===== src/rtl/arm_alu_pkg.sv =====
// Shared definitions for the pipelined ARM data-processing ALU: opcodes, NZCV bit
// positions and small flag helpers.
package arm_alu_pkg;

  localparam logic [3:0] OP_AND = 4'b0000;
  localparam logic [3:0] OP_EOR = 4'b0001;
  localparam logic [3:0] OP_SUB = 4'b0010;
  localparam logic [3:0] OP_RSB = 4'b0011;
  localparam logic [3:0] OP_ADD = 4'b0100;
  localparam logic [3:0] OP_ADC = 4'b0101;
  localparam logic [3:0] OP_SBC = 4'b0110;
  localparam logic [3:0] OP_RSC = 4'b0111;
  localparam logic [3:0] OP_TST = 4'b1000;
  localparam logic [3:0] OP_TEQ = 4'b1001;
  localparam logic [3:0] OP_CMP = 4'b1010;
  localparam logic [3:0] OP_CMN = 4'b1011;
  localparam logic [3:0] OP_ORR = 4'b1100;
  localparam logic [3:0] OP_MOV = 4'b1101;
  localparam logic [3:0] OP_BIC = 4'b1110;
  localparam logic [3:0] OP_MVN = 4'b1111;

  localparam int unsigned FLAG_N = 3;
  localparam int unsigned FLAG_Z = 2;
  localparam int unsigned FLAG_C = 1;
  localparam int unsigned FLAG_V = 0;

  // Compare/test ops: always set flags, never write back a result.
  function automatic logic is_test_op(input logic [3:0] op);
    return (op == OP_TST) || (op == OP_TEQ) || (op == OP_CMP) || (op == OP_CMN);
  endfunction

  function automatic logic calc_overflow(input logic a_sign, input logic b_sign,
                                         input logic s_sign);
    return (a_sign == b_sign) && (s_sign != a_sign);
  endfunction

endpackage


===== src/rtl/arm_alu_core.sv =====
// Combinational ARM data-processing datapath: one shared adder for all arithmetic
// ops plus the logical unit, producing the result and its NZCV flags.
module arm_alu_core
  import arm_alu_pkg::*;
#(
  parameter int unsigned WIDTH = 32
) (
  input  logic [WIDTH-1:0] op1,
  input  logic [WIDTH-1:0] op2,
  input  logic [3:0]       op_sel,
  input  logic             c_in,
  input  logic             v_in,
  input  logic             shift_carry,
  output logic [WIDTH-1:0] result,
  output logic [3:0]       nzcv
);

  logic [WIDTH-1:0] add_a;
  logic [WIDTH-1:0] add_b;
  logic             add_cin;
  logic [WIDTH:0]   sum;
  logic [WIDTH-1:0] logic_res;
  logic             is_arith;

  // Subtraction is a + ~b + cin, so the carry-out is directly NOT borrow.
  always_comb begin
    add_a     = op1;
    add_b     = op2;
    add_cin   = 1'b0;
    is_arith  = 1'b1;
    logic_res = '0;
    unique case (op_sel)
      OP_ADD, OP_CMN: ;
      OP_ADC: add_cin = c_in;
      OP_SUB, OP_CMP: begin
        add_b   = ~op2;
        add_cin = 1'b1;
      end
      OP_SBC: begin
        add_b   = ~op2;
        add_cin = c_in;
      end
      OP_RSB: begin
        add_a   = op2;
        add_b   = ~op1;
        add_cin = 1'b1;
      end
      OP_RSC: begin
        add_a   = op2;
        add_b   = ~op1;
        add_cin = c_in;
      end
      OP_AND, OP_TST: begin
        is_arith  = 1'b0;
        logic_res = op1 & op2;
      end
      OP_EOR, OP_TEQ: begin
        is_arith  = 1'b0;
        logic_res = op1 ^ op2;
      end
      OP_ORR: begin
        is_arith  = 1'b0;
        logic_res = op1 | op2;
      end
      OP_MOV: begin
        is_arith  = 1'b0;
        logic_res = op2;
      end
      OP_BIC: begin
        is_arith  = 1'b0;
        logic_res = op1 & ~op2;
      end
      OP_MVN: begin
        is_arith  = 1'b0;
        logic_res = ~op2;
      end
      default: ;
    endcase
  end

  always_comb begin
    sum            = {1'b0, add_a} + {1'b0, add_b} + {{WIDTH{1'b0}}, add_cin};
    result         = is_arith ? sum[WIDTH-1:0] : logic_res;
    nzcv           = '0;
    nzcv[FLAG_N]   = result[WIDTH-1];
    nzcv[FLAG_Z]   = (result == '0);
    nzcv[FLAG_C]   = is_arith ? sum[WIDTH] : shift_carry;
    nzcv[FLAG_V]   = is_arith ? calc_overflow(add_a[WIDTH-1], add_b[WIDTH-1], sum[WIDTH-1])
                              : v_in;
  end

endmodule


===== src/rtl/arm_alu_pipe.sv =====
// Registered ARM ALU stage: valid/ready handshake, one-entry result register and the
// architectural NZCV register with S-bit and MSR-style updates.
module arm_alu_pipe
  import arm_alu_pkg::*;
#(
  parameter int unsigned WIDTH     = 32,
  parameter logic [3:0]  FLAGS_RST = 4'b0000
) (
  input  logic             clk,
  input  logic             reset_n,
  input  logic             in_valid,
  output logic             in_ready,
  input  logic [3:0]       op_sel,
  input  logic [WIDTH-1:0] op1,
  input  logic [WIDTH-1:0] op2,
  input  logic             shift_carry,
  input  logic             set_flags,
  input  logic             flags_we,
  input  logic [3:0]       flags_wdata,
  output logic             out_valid,
  input  logic             out_ready,
  output logic [WIDTH-1:0] result,
  output logic             result_we,
  output logic [3:0]       flags
);

  logic             out_valid_q, out_valid_d;
  logic [WIDTH-1:0] result_q, result_d;
  logic             result_we_q, result_we_d;
  logic [3:0]       flags_q, flags_d;
  logic             accept;
  logic [WIDTH-1:0] core_result;
  logic [3:0]       core_nzcv;

  arm_alu_core #(
    .WIDTH(WIDTH)
  ) u_core (
    .op1        (op1),
    .op2        (op2),
    .op_sel     (op_sel),
    .c_in       (flags_q[FLAG_C]),
    .v_in       (flags_q[FLAG_V]),
    .shift_carry(shift_carry),
    .result     (core_result),
    .nzcv       (core_nzcv)
  );

  assign in_ready = !out_valid_q || out_ready;
  assign accept   = in_valid && in_ready;

  always_comb begin
    out_valid_d = out_valid_q;
    result_d    = result_q;
    result_we_d = result_we_q;
    if (accept) begin
      out_valid_d = 1'b1;
      result_d    = core_result;
      result_we_d = !is_test_op(op_sel);
    end else if (out_ready) begin
      out_valid_d = 1'b0;
    end
  end

  // A direct flag write beats a same-edge flag-setting op.
  always_comb begin
    flags_d = flags_q;
    if (flags_we) begin
      flags_d = flags_wdata;
    end else if (accept && (set_flags || is_test_op(op_sel))) begin
      flags_d = core_nzcv;
    end
  end

  always_ff @(posedge clk or negedge reset_n) begin
    if (!reset_n) begin
      out_valid_q <= 1'b0;
      result_q    <= '0;
      result_we_q <= 1'b0;
      flags_q     <= FLAGS_RST;
    end else begin
      out_valid_q <= out_valid_d;
      result_q    <= result_d;
      result_we_q <= result_we_d;
      flags_q     <= flags_d;
    end
  end

  assign out_valid = out_valid_q;
  assign result    = result_q;
  assign result_we = result_we_q;
  assign flags     = flags_q;

endmodule


===== config.mk =====
export PLATFORM = ihp-sg13g2
export DESIGN_NAME = arm_alu_pipe
export DESIGN_NICKNAME = d
export VERILOG_FILES = /design/src/rtl/arm_alu_pkg.sv /design/src/rtl/arm_alu_core.sv /design/src/rtl/arm_alu_pipe.sv
export SDC_FILE = /design/constraint.sdc
export NUM_CORES = 1
export LEC_CHECK = 0
export BUFFER_PORTS_ARGS = -buffer_cell sg13g2_buf_2
export CAP_MARGIN = 0
export CORE_MARGIN = 20
export CORE_UTILIZATION = 56
export CTS_CLUSTER_DIAMETER = 200
export DETAILED_ROUTE_END_ITERATION = 10
export GPL_ROUTABILITY_DRIVEN = 0
export PLACE_DENSITY_LB_ADDON = 0.2
export SYNTH_ARGS = -nofsm -noshare
export SYNTH_HDL_FRONTEND = slang
export SYNTH_HIERARCHICAL = 1
export SYNTH_SLANG_ARGS = --single-unit
export TNS_END_PERCENT = 10

===== constraint.sdc =====
create_clock -name clk -period 2.6 [get_ports clk]
set_input_delay 0.26 -clock clk [delete_from_list [all_inputs] [get_ports clk]]
set_output_delay 0.26 -clock clk [all_outputs]
set_load 0.05 [all_outputs]

Word-level counts from Yosys, hierarchy flattened:

Index checks and enable logic that the tools add are counted.

* multiply operators: 0
* order comparisons: 0
* equal/unequal tests: 17
* div/mod/pow operators: 0
* reduce and logical (&&, ||, !) cells: 22
* add/subtract/negate cells: 2
* mux-type cells: 11
* shifts and indexed selects: 0
* bitwise gates (word level): 6

Operator list (number)
* one-hot mux 32 bit (6 select lines): 1
* AND 32 bit: 2
* two-way mux 32 bit: 2
* inverter 32 bit: 2
* one-hot mux 32 bit (2 select lines): 1
* adder 32 x 32 -> 33 bit: 1
* adder 33 x 1 -> 33 bit: 1
* equality test 4 bit (second input constant): 8
* zero test 32 bit: 1
* OR 32 bit: 1
* bitwise XOR 32 bit: 1
* equality test 4 x 3 -> 1 bit (second input constant): 3
* OR reduction 3 bit: 3
* equality test 4 x 2 -> 1 bit (second input constant): 2
* two-way mux 4 bit: 2
* OR reduction 8 bit: 1
* OR reduction 2 bit: 3
* logical OR 1 bit: 5
* equality test 4 x 1 -> 1 bit (second input constant): 1
* zero test 4 bit: 1
* two-way mux 1 bit: 4
* nonzero test 2 bit: 2
* logical AND 1 bit: 3
* zero test 1 bit: 2
* other kinds (5): 5

* input bits: 79
* memories kept: 0
* memory bits (writable): 0
* register bits: 38
* memory bits (read-only): 0
* latch bits: 0
* output and inout port bits: 39
* word-level logic and storage cells: 63

Logic depth before layout (Yosys ltp):

Gate-level depths: netlist of the first run.

* depth in word-level cells: 10
* depth in mapped cells: 22
* mapped depth without buffers: 16

Cells and area by module:

Netlist of the first run, hierarchy kept.

By module, submodules not included
* arm_alu_core: cells each 1276, seq. area each 0.0 sq um, area an instance 11978.5 sq um, instances 1
* arm_alu_pipe: cells each 99, seq. area each 1861.6 sq um, area an instance 2750.5 sq um, instances 1

Worst setup path before layout of the first run:

Ideal clock, no wire load.

* path kind: in2reg
* from: input port op_sel[3]
* to: register flags_q[2], in the netlist flags[2]
* data required time: 2472 ps
* arrival: 2580 ps
* buffers on the path: 5
* stages on the path: 21
* library setup time: 128 ps
* path slack: -108 ps
* path through: buf_8 and2_1 buf_8 nor2_2 buf_8 a221oi_1 a221oi_1 a22oi_1 buf_2 o21ai_1 o21ai_1 buf_4 o21ai_1 or3_1 a221oi_1 mux2_1 nor4_2 nand4_1 nor4_2 a21oi_1 a22oi_1

* longest elaborated chain between the ends: 9
* elaborated cells on any way between the ends: 38
* classes of those cells: 2 x add/sub; 14 x eq/ne; 7 x mux; 15 x reduce/logical

RTL lines
* start: declaration: line arm_alu_pipe.sv:13 `input logic [3:0] op_sel,`
* equality test 4 bit, or another cell as far along: line arm_alu_core.sv:32 `unique case (op_sel)`
* OR reduction 3 bit (no source line) / OR reduction 2 bit (equally long branches)
* one-hot mux 32 bit (2 select lines) / two-way mux 32 bit (equally long branches): line arm_alu_core.sv:32
* adder 32 x 32 -> 33 bit: line arm_alu_core.sv:82 `sum = {1'b0, add_a} + {1'b0, add_b} + {{WIDTH{1'b0}}, add_cin};`
* adder 33 x 1 -> 33 bit: line arm_alu_core.sv:82
* two-way mux 32 bit *: line arm_alu_core.sv:83 `result = is_arith ? sum[WIDTH-1:0] : logic_res;`
* zero test 32 bit *: line arm_alu_core.sv:86 `nzcv[FLAG_Z] = (result == '0);`
* named net core_nzcv[2]: line arm_alu_pipe.sv:33 `logic [3:0] core_nzcv;`
* two-way mux 4 bit *: line arm_alu_pipe.sv:69 `end else if (accept && (set_flags || is_test_op(op_sel))) begin`
* two-way mux 4 bit *: line arm_alu_pipe.sv:67 `if (flags_we) begin`
* end signal: assignment: line arm_alu_pipe.sv:84 `flags_q <= flags_d;`
* end: declaration: line arm_alu_pipe.sv:30 `logic [3:0] flags_q, flags_d;`

Mark *: on every way through the listed nets, which the timed path passes. The rest lies on a longest branch. The select of a mux whose other input is x is not followed.
A chain may end at the register's enable or synchronous reset.

Final worst setup path of the first run:

* from: input port op_sel[0]
* to: register flags_q[2], in the netlist flags[2]

Same word-level chain as after synthesis.

==> results.toml, run 1 <==
[min_path]
hp-start = "flags_wdata[3]"
hold_class = "primary input to flop"

[pwr]
p_comb_share_pct = 56.4
power.leakage_nw = 533
internal-power_w = 0.00203
power_w = 0.00339
switching_share_pct = 40.1
ir_drop_uv = 7740
p_switching_w = 0.00136
sequentialPowerShare_pct = 31.6
p_clk_share_pct = 12.0
pwr_density_cell_mw_per_mm2 = 179

[route]
via_per_inst = 6.39
routed_wl_um = 45200
routed-via-count = 12000
ant_nets = 0
drc = 0
drtPass1Iterations = 5
wl_per_cell_um = 24.1
drt_iter0_drc = 1109

[floorplan]
fp.dieH_um = 202
dieWidth_um = 202
dieArea_mm2 = 0.0409
io_pins = 118
taps = 0
core_area_mm2 = 0.0257
start_util_pct = 57.4
row_count = 42

[global_route]
grt_max_degree = 9
antenna_found_initial = 0
grt_pass1_wl_um = 70500
grt_pass1_vias = 10900
grt-ovfl-total = 0
grt_util_all_layers_pct = 14.1

[layout]
fin_nets = 1956
drive_gt1_share_pct = 12.5
area_growth_pct = 28.9
antennaDiodeCount = 0
fin_cells = 1877

[logic_synthesis]
syn_avg_cell_area_um2 = 10.7
yosys_warnings = 4
synthFlopType = "dfrbpq_1"
yosys-top-cells-area = "dfrbpq_1 (13%), o21ai_1 (12%), nand2_1 (7.5%)"
yosysTopAreaCellShare_pct = 12.6
synth_area_mm2 = 0.0147
synth.distinct_cells = 38
ys_seq_area_share_pct = 12.6
synth_cells = 1375
ys_ff_latch = 38
synthTopCellsByCount = "o21ai_1 (193), nand2_1 (152), nor2_1 (147)"
synth_nets = 1454
synth_top_area_cell = "dfrbpq_1"
yosysMostFrequentCell = "o21ai_1"

[critical_path]
crit_fanout = 8
r2r_start = "flags[1]"
crit_start = "op_sel[0]"
ff2ff_setup_slack_ns = -0.09
cpMostUsedCell = "o21ai_1"
cp.arrival_ns = 2.95
crit_path_end_kind = "flop"
crit_family = "compound AO/OA/AOI/OAI gates"
crit_buf_inv = 6
timing.rr.end = "flags[2]"
r2r_cells = 18
slowest_delay_ns = 0.22
path_cells = "buf_16, buf_8, nor2b_2, buf_8, a21oi_2, o21ai_1, nand3_1, buf_1, buf_2, a21oi_2, o21ai_1, o21ai_1, buf_1, o21ai_1, or3_1, a221oi_1, mux2_1, nor4_2, nand4_1, nor4_2, a21oi_1, a22oi_1"
crit_type = "primary input to flop"
path_depth = 22
cp.required_ns = 2.64
cpMaxStageDelayCell = "mux2_1"
crit_end = "flags[2]"
timing.critical_path.from_type = "primary input"

[run_status]
failed_checks = "negative setup slack"
status = "finished with violations"

[timing]
drv_fanout = 0
drv_slew = 0
fin_hold_ws_ns = 0.272
rsz0062_at_grt = "true"
finalWorstSetupSlack_ns = -0.316
final-setup-viol-count = 7
period_share_pct = 112
finClkSkew_ns = 0.00402
max_slew_margin_pct = 82.6
fmax_ghz = 0.343
tightestPinTransition_ns = 0.436
final.min_clock_period_ns = 2.92
hold_viol = 0

[place]
pre_cts_ws_ns = -0.524
post-dp-hpwl_um = 36800
dp_cells = 1798
port_buffers = 117

[cts]
clkTransAtPathRegs_ns = 0.03
root_buffer = "buf_8"
numCtsBuffers = 9
clk_latency_ns = 0.17
cts_buffer_depth = 2
cts_num_sinks = 38
htreeDepth = 3
cts_tree = "built"

[run]
cap_violations = 0
per-layer routing:
layer	global-route usage [%]	part of all wire [%]	routed length (µm)
Metal5	0	0.21	96
Metal4	1.62	12	5410
Metal3	19.8	40	18000
Metal2	37.2	48	21700
cell type report:
class / instances / area, µm²
Clock inverter: 2 / 10.9
Inverter: 59 / 325
Multi-Input combinational cell: 1117 / 11200
Sequential cell: 38 / 1860
Timing Repair Buffer: 652 / 5380
Clock buffer: 9 / 212
Fill cell: 1288 / 6690
sequential cells by signal (all words and copies together), names as in the netlist:
register	cells
result_we	1
out_valid	1
result	32
flags	4
per-stage QoR:
step                      area [µm²]  util (%)  setup TNS, ns
after floorplan                14800         -        -0.0358
after global placement         18000      70.1          -2.42
after detailed placement       18000      70.1          -2.85
after CTS                      18900      73.5         -0.310
after global routing           19000      74.0          -2.67
final                          19000      74.0         -0.995
power groups by stage:
stage	Sequential (W)	Clock, W	Combinational, W
4_1_cts	0.00107	0.000411	0.00185
3_3_place_gp	0.00107	0	0.00173
2_1_floorplan	0.00133	0	0.000877
5_1_grt	0.00109	0.000432	0.00205
6_report	0.00107	0.000409	0.00191
3_5_place_dp	0.00108	0	0.00176
worst min-delay path by stage:
stage | end | slack, ns | cells past startpoint
finish | flags[3] | 0.27 | 3
global route | flags[1] | 0.27 | 3
CTS | flags[3] | 0.26 | 3
detailed placement | flags[3] | 0.30 | 2
global placement | flags[3] | 0.29 | 2
floorplan | flags[0] | 0.34 | 1
placed cells by master, fill, tap and decap left out, types with 2 or more instances in the layout:
| cell | instances |
|---|---|
| a21o_1 | 24 |
| a21oi_1 | 109 |
| a21oi_2 | 6 |
| a221oi_1 | 48 |
| a22oi_1 | 57 |
| and2_1 | 25 |
| and3_1 | 10 |
| and4_1 | 3 |
| buf_1 | 459 |
| buf_16 | 3 |
| buf_2 | 172 |
| buf_4 | 8 |
| buf_8 | 19 |
| dfrbpq_1 | 38 |
| inv_1 | 59 |
| inv_2 | 2 |
| mux2_1 | 44 |
| nand2_1 | 147 |
| nand2_2 | 8 |
| nand2b_1 | 31 |
| nand3_1 | 41 |
| nand3b_1 | 14 |
| nand4_1 | 17 |
| nor2_1 | 147 |
| nor2_2 | 2 |
| nor2b_1 | 31 |
| nor2b_2 | 3 |
| nor3_1 | 40 |
| nor3_2 | 3 |
| nor4_1 | 11 |
| nor4_2 | 5 |
| o21ai_1 | 193 |
| or2_1 | 12 |
| or3_1 | 10 |
| or4_1 | 3 |
| xnor2_1 | 61 |
| xor2_1 | 9 |
cells by family after synthesis:
family | after synthesis | share of synthesized area, %
simple gates | 565 | 33.0
compound gates | 437 | 30.0
buf+inv | 220 | 11.9
xor+xnor | 70 | 6.90
mux | 45 | 5.56
flops | 38 | 12.6
what timing repair did:
item	4_1_cts	5_1_grt
pin swaps	48	30
setup endpoints to repair	8	13
resized for setup	38	15
setup buffers	61	12
hold buffers	0	0
cloned	0	0
tightest hold or removal path: cells and delay by family:
family | cells | cell delay [ns]
AOI/OAI and AO/OA | 1 | 0.06
buffers and inverters | 2 | 0.09
Power figures use the tool's default switching activity.
==> inputs of run 2 (changes only) <==
--- a/config.mk
+++ b/config.mk
@@ -6,12 +6,13 @@
 export NUM_CORES = 1
 export LEC_CHECK = 0
 export BUFFER_PORTS_ARGS = -buffer_cell sg13g2_buf_2
-export CAP_MARGIN = 0
+export CAP_MARGIN = 20
 export CORE_MARGIN = 20
 export CORE_UTILIZATION = 56
 export CTS_CLUSTER_DIAMETER = 200
 export DETAILED_ROUTE_END_ITERATION = 10
 export GPL_ROUTABILITY_DRIVEN = 0
+export MAX_ROUTING_LAYER = Metal4
 export PLACE_DENSITY_LB_ADDON = 0.2
 export SYNTH_ARGS = -nofsm -noshare
 export SYNTH_HDL_FRONTEND = slang
==> run 2 against run 1 <==
  * The flow still finishes with violations (negative setup slack)
  * Clock power is essentially flat
  * Via count up 0.88%
  * Cell count about the same
  * Combinational power about the same
  * Critical path type unchanged
  * Critical endpoint unchanged
==> results.toml, run 2 (synthesis results as in run 1) <==
[run_status]
status = "finished with violations"
failed_checks = "negative setup slack"

[timing]
tns_ns = -1.00
final-setup-viol-count = 8
tightestPinTransition_ns = 0.448
period_share_pct = 112
final.min_clock_period_ns = 2.91
finClkSkew_ns = 0.00394
fin_hold_ws_ns = 0.272
finalWorstSetupSlack_ns = -0.306
fmax_ghz = 0.344
drv_slew = 0
hold_viol = 0
rsz0062_at_grt = "true"
drv_fanout = 0
max_slew_margin_pct = 82.1

[layout]
seqCellArea_mm2 = 0.00186
final_common_cell = "buf_1"
fin_nets = 1957
multiInputGateArea_mm2 = 0.0112
fillers = 1287
design_area_mm2 = 0.0190
layout_common_cells = "buf_1 (460), o21ai_1 (193), buf_2 (172), nand2_1 (147), nor2_1 (147)"
largest_reg_flops = 32
area_growth_pct = 28.9
drive_gt1_share_pct = 12.4
antennaDiodeCount = 0

[route]
drtPass1Iterations = 5
via_per_inst = 6.44
dr_wl_metal3_um = 18100
routed-via-count = 12100
drt_iter0_drc = 1016
drt-metal2-wl_um = 21500
ant_nets = 0
wl_metal4_um = 5600
drc = 0
wl_per_cell_um = 24.1
routed_wl_um = 45200

[floorplan]
dieWidth_um = 202
core_area_mm2 = 0.0257
taps = 0
dieArea_mm2 = 0.0409
io_pins = 118
start_util_pct = 57.4
fp.dieH_um = 202
row_count = 42

[critical_path]
crit_type = "primary input to flop"
cp.arrival_ns = 2.94
crit_fanout = 8
crit_path_end_kind = "flop"
cpMaxStageDelayCell = "o21ai_1"
timing.critical_path.from_type = "primary input"
cpMostUsedCell = "buf_1"
slowest_delay_ns = 0.18
cp.required_ns = 2.64

[global_route]
grt_pass1_vias = 11000
grt_pass1_wl_um = 70700
grt-ovfl-total = 0
grt_util_all_layers_pct = 19.6
grt_max_degree = 9
antenna_found_initial = 0

[cts]
clkTransAtPathRegs_ns = 0.03
htreeDepth = 3
cts_hold_buf = 0
numCtsBuffers = 9
cts_num_sinks = 38
root_buffer = "buf_8"
cts_tree = "built"
clk_latency_ns = 0.17
cts_buffer_depth = 2

[pwr]
pwr_density_cell_mw_per_mm2 = 179
power_w = 0.00339
ir_drop_uv = 7760
power.leakage_nw = 533

[place]
post-dp-hpwl_um = 36800
port_buffers = 117
placed_area_mm2 = 0.0180

[min_path]
hold_class = "primary input to flop"

[run]
cap_violations = 0
## run 2: metrics by stage
step | setup slack, ns | util [%] | instances
global placement | -0.515 | 70.1 | 1798
global route | -0.475 | 74.0 | 1878
CTS | -0.151 | 73.5 | 1868
finish | -0.306 | 74.0 | 1878
detailed placement | -0.524 | 70.1 | 1798
floorplan | -0.0358 | - | 1375
## run 2: worst max-delay path, delay by kind of cell
family,cells,cell delay [ns]
compound gates,8,0.83
simple gates,7,1.01
buf+inv,9,0.73
xor+xnor,1,0.09
## run 2: what timing repair did
action,CTS,global route
gates resized for setup,38,14
pin swaps,48,30
setup endpoints to repair,8,13
setup buffers,61,13
## run 2: area by class of cell
type	instances	share of cell area [%]
Inverter	59	1.71
Timing Repair Buffer	653	28.4
Clock inverter	2	0.0573
Clock buffer	9	1.12
Sequential cell	38	9.80
Multi-Input combinational cell	1117	59.0
## run 2: final timing paths
kind                       slack (ns)           start          to  depth (start not counted)
min reg2reg                      0.30        flags[3]    flags[3]                          2
max in group asynchronous        1.82         reset_n  result[16]                          3
min                              0.27  flags_wdata[3]    flags[3]                          3
max                             -0.31       op_sel[0]    flags[2]                         25
min in group asynchronous        0.29         reset_n    flags[0]                          1
max reg2reg                     -0.10        flags[1]    flags[2]                         18
## run 2: report_power, final
group | switching (W) | total [W] | internal [W]
logic | 0.00114 | 0.00191 | 0.000771
clock network | 0.000153 | 0.000409 | 0.000256
registers | 0.0000656 | 0.00107 | 0.00101
total | 0.00136 | 0.00339 | 0.00203
## run 2: metal layers
layer   global-route usage (%)  share of wire (%)
Metal4                    1.72                 12
Metal5                       -                  0
Metal3                    19.8                 40
Metal2                    37.2                 48
==> inputs of run 3 (changes only) <==
--- a/config.mk
+++ b/config.mk
@@ -6,9 +6,8 @@
 export NUM_CORES = 1
 export LEC_CHECK = 0
 export BUFFER_PORTS_ARGS = -buffer_cell sg13g2_buf_2
-export CAP_MARGIN = 20
 export CORE_MARGIN = 20
-export CORE_UTILIZATION = 56
+export CORE_UTILIZATION = 57
 export CTS_CLUSTER_DIAMETER = 200
 export DETAILED_ROUTE_END_ITERATION = 10
 export GPL_ROUTABILITY_DRIVEN = 0
@@ -16,6 +15,5 @@
 export PLACE_DENSITY_LB_ADDON = 0.2
 export SYNTH_ARGS = -nofsm -noshare
 export SYNTH_HDL_FRONTEND = slang
-export SYNTH_HIERARCHICAL = 1
 export SYNTH_SLANG_ARGS = --single-unit
 export TNS_END_PERCENT = 10
==> run 3 against run 2 <==
  * The flow still finishes with violations (negative setup slack)
  * Sequential share of layout area down 0.22 points
  * Count of clock-buffer cells in the layout unchanged
  * Cell count down 0.96%
  * Critical endpoint unchanged
  * Largest power group unchanged
  * Highest routed layer unchanged
==> results.toml, run 3 <==
[cts]
htreeDepth = 3
cts_buffer_depth = 2
cts_num_sinks = 38
cts_tree = "built"
root_buffer = "buf_8"
cts_hold_buf = 0
clkTransAtPathRegs_ns = 0.03
numCtsBuffers = 9
clk_latency_ns = 0.16

[min_path]
hold_class = "primary input to flop"

[place]
post-dp-hpwl_um = 37400
port_buffers = 117
dp_cells = 1787
placed_area_mm2 = 0.0184
pre_cts_ws_ns = -0.530

[route]
drc = 0
routed-via-count = 12100
via_per_inst = 6.53
routed.top_layer = "Metal4"
routed_wl_um = 46300
dr_wl_metal3_um = 21300
wl_per_cell_um = 24.9
drt_iter0_drc = 926
wl_metal4_um = 3790
drtPass1Iterations = 5
drt-metal2-wl_um = 21200
ant_nets = 0

[timing]
fmax_ghz = 0.351
hold_viol = 0
rsz0062_at_grt = "true"
max_slew_margin_pct = 87.4
fin_hold_ws_ns = 0.276
tns_ns = -1.78
final.min_clock_period_ns = 2.85
finClkSkew_ns = 0.00230
finalWorstSetupSlack_ns = -0.253
period_share_pct = 110
final-setup-viol-count = 10
drv_fanout = 0
tightestPinTransition_ns = 0.315
drv_slew = 0

[layout]
antennaDiodeCount = 0
final_common_cell = "buf_1"
area_growth_pct = 28.6
fin_cells = 1860
layout_common_cells = "buf_1 (410), buf_2 (183), o21ai_1 (168), nand2_1 (131)"
largest_reg_flops = 32
fillers = 1314
drive_gt1_share_pct = 14.1
fin_nets = 1939
design_area_mm2 = 0.0194

[floorplan]
taps = 0
io_pins = 118
fp.dieH_um = 203
core_area_mm2 = 0.0258
row_count = 42
dieWidth_um = 203
dieArea_mm2 = 0.0411
start_util_pct = 58.7

[pwr]
ir_drop_uv = 3390
pwr_density_cell_mw_per_mm2 = 175
power.leakage_nw = 513

[logic_synthesis]
syn_avg_cell_area_um2 = 10.9
yosysTopAreaCellShare_pct = 12.3
yosys-top-cells-area = "dfrbpq_1 (12%), o21ai_1 (10%), a21oi_1 (7.3%)"
synth_area_mm2 = 0.0151
yosys_warnings = 1
yosysMostFrequentCell = "o21ai_1"
synth_top_area_cell = "dfrbpq_1"
synth_nets = 1469
synthFlopType = "dfrbpq_1"
synth_cells = 1390
synthTopCellsByCount = "o21ai_1 (168), buf_1 (142), nand2_1 (132)"
ys_ff_latch = 38
ys_seq_area_share_pct = 12.3
synth.distinct_cells = 33

[critical_path]
slowest_delay_ns = 0.29
ff2ff_setup_slack_ns = 0.01
crit_path_end_kind = "flop"
path_cells = "buf_16, buf_16, nand3b_1, buf_4, buf_8, buf_8, nor3_1, nor4_1, o21ai_1, a221oi_1, a21oi_2, buf_1, nor4_1, xnor2_1, a221oi_1, nand4_1, nor4_2, nand4_1, or4_1, o21ai_1"
crit_type = "primary input to flop"
cp.required_ns = 2.64
cp.arrival_ns = 2.89
cpMaxStageDelayCell = "a221oi_1"
timing.critical_path.from_type = "primary input"
crit_fanout = 7

[global_route]
grt_util_all_layers_pct = 19.6
grt-ovfl-total = 0
antenna_found_initial = 0
grt_max_degree = 9
grt_pass1_vias = 11100
grt_pass1_wl_um = 71000

[run_status]
failed_checks = "negative setup slack"
status = "finished with violations"

[run]
cap_violations = 0
-- run 3: worst max-delay path: cells and delay by family --
| family | cells | cell delay [ns] |
|---|---|---|
| simple gates | 8 | 1.12 |
| compound gates | 5 | 0.93 |
| buf+inv | 6 | 0.45 |
| xor+xnor | 1 | 0.10 |
-- run 3: report_power, final --
group | switching [W] | internal (W)
Combinational | 0.00117 | 0.000787
Sequential | 0.0000581 | 0.000988
Clock | 0.000147 | 0.000256
-- run 3: worst paths after layout --
kind | startpoint | endpoint | depth (start not counted)
max reg2reg | flags[1] | flags[0] | 17
min in group asynchronous | reset_n | result[9] | 1
max | op_sel[1] | flags[2] | 20
max in group asynchronous | reset_n | result[22] | 3
min | flags_wdata[1] | flags[1] | 3
min reg2reg | result[28] | result[28] | 2
-- run 3: area by class of cell --
type / count / area (µm²) / area share (%)
Timing Repair Buffer: 633 / 5450 / 28.0
Sequential cell: 38 / 1860 / 9.58
Inverter: 33 / 181 / 0.934
Clock inverter: 2 / 10.9 / 0.0560
Clock buffer: 9 / 212 / 1.09
Multi-Input combinational cell: 1145 / 11700 / 60.3
-- run 3: through the flow --
step                util [%]  power (W)
finish                  75.5    0.00340
global route            75.5    0.00357
CTS                     73.8    0.00330
detailed placement      71.4    0.00285
global placement        71.4    0.00281
floorplan                  -    0.00219
-- run 3: cell families (layout without fill, tap and decap cells) --
kind of cell	count (synthesis)	count (layout)	synth area share, %
buffers and inverters	207	677	11.0
muxes	32	32	3.84
DFF	38	38	12.3
AOI/OAI and AO/OA	424	424	28.8
xor gates and xnor gates	83	83	7.97
and+or+nand+nor	606	606	36.1
-- run 3: repair_timing --
| item | in CTS | in global routing |
|---|---|---|
| hold endpoints to repair | 0 | 0 |
| setup buffers | 30 | 32 |
| gates resized for setup | 21 | 36 |
| endpoints found under the setup margin | 9 | 16 |
| pin swaps | 33 | 51 |
-- run 3: metal layers --
layer   vias to the layer above  GRT usage, %
Metal2                     5528          34.0
Metal3                      733          23.2
Metal4                        0         0.439
Metal5                        -             -
Metal1                     5883             -
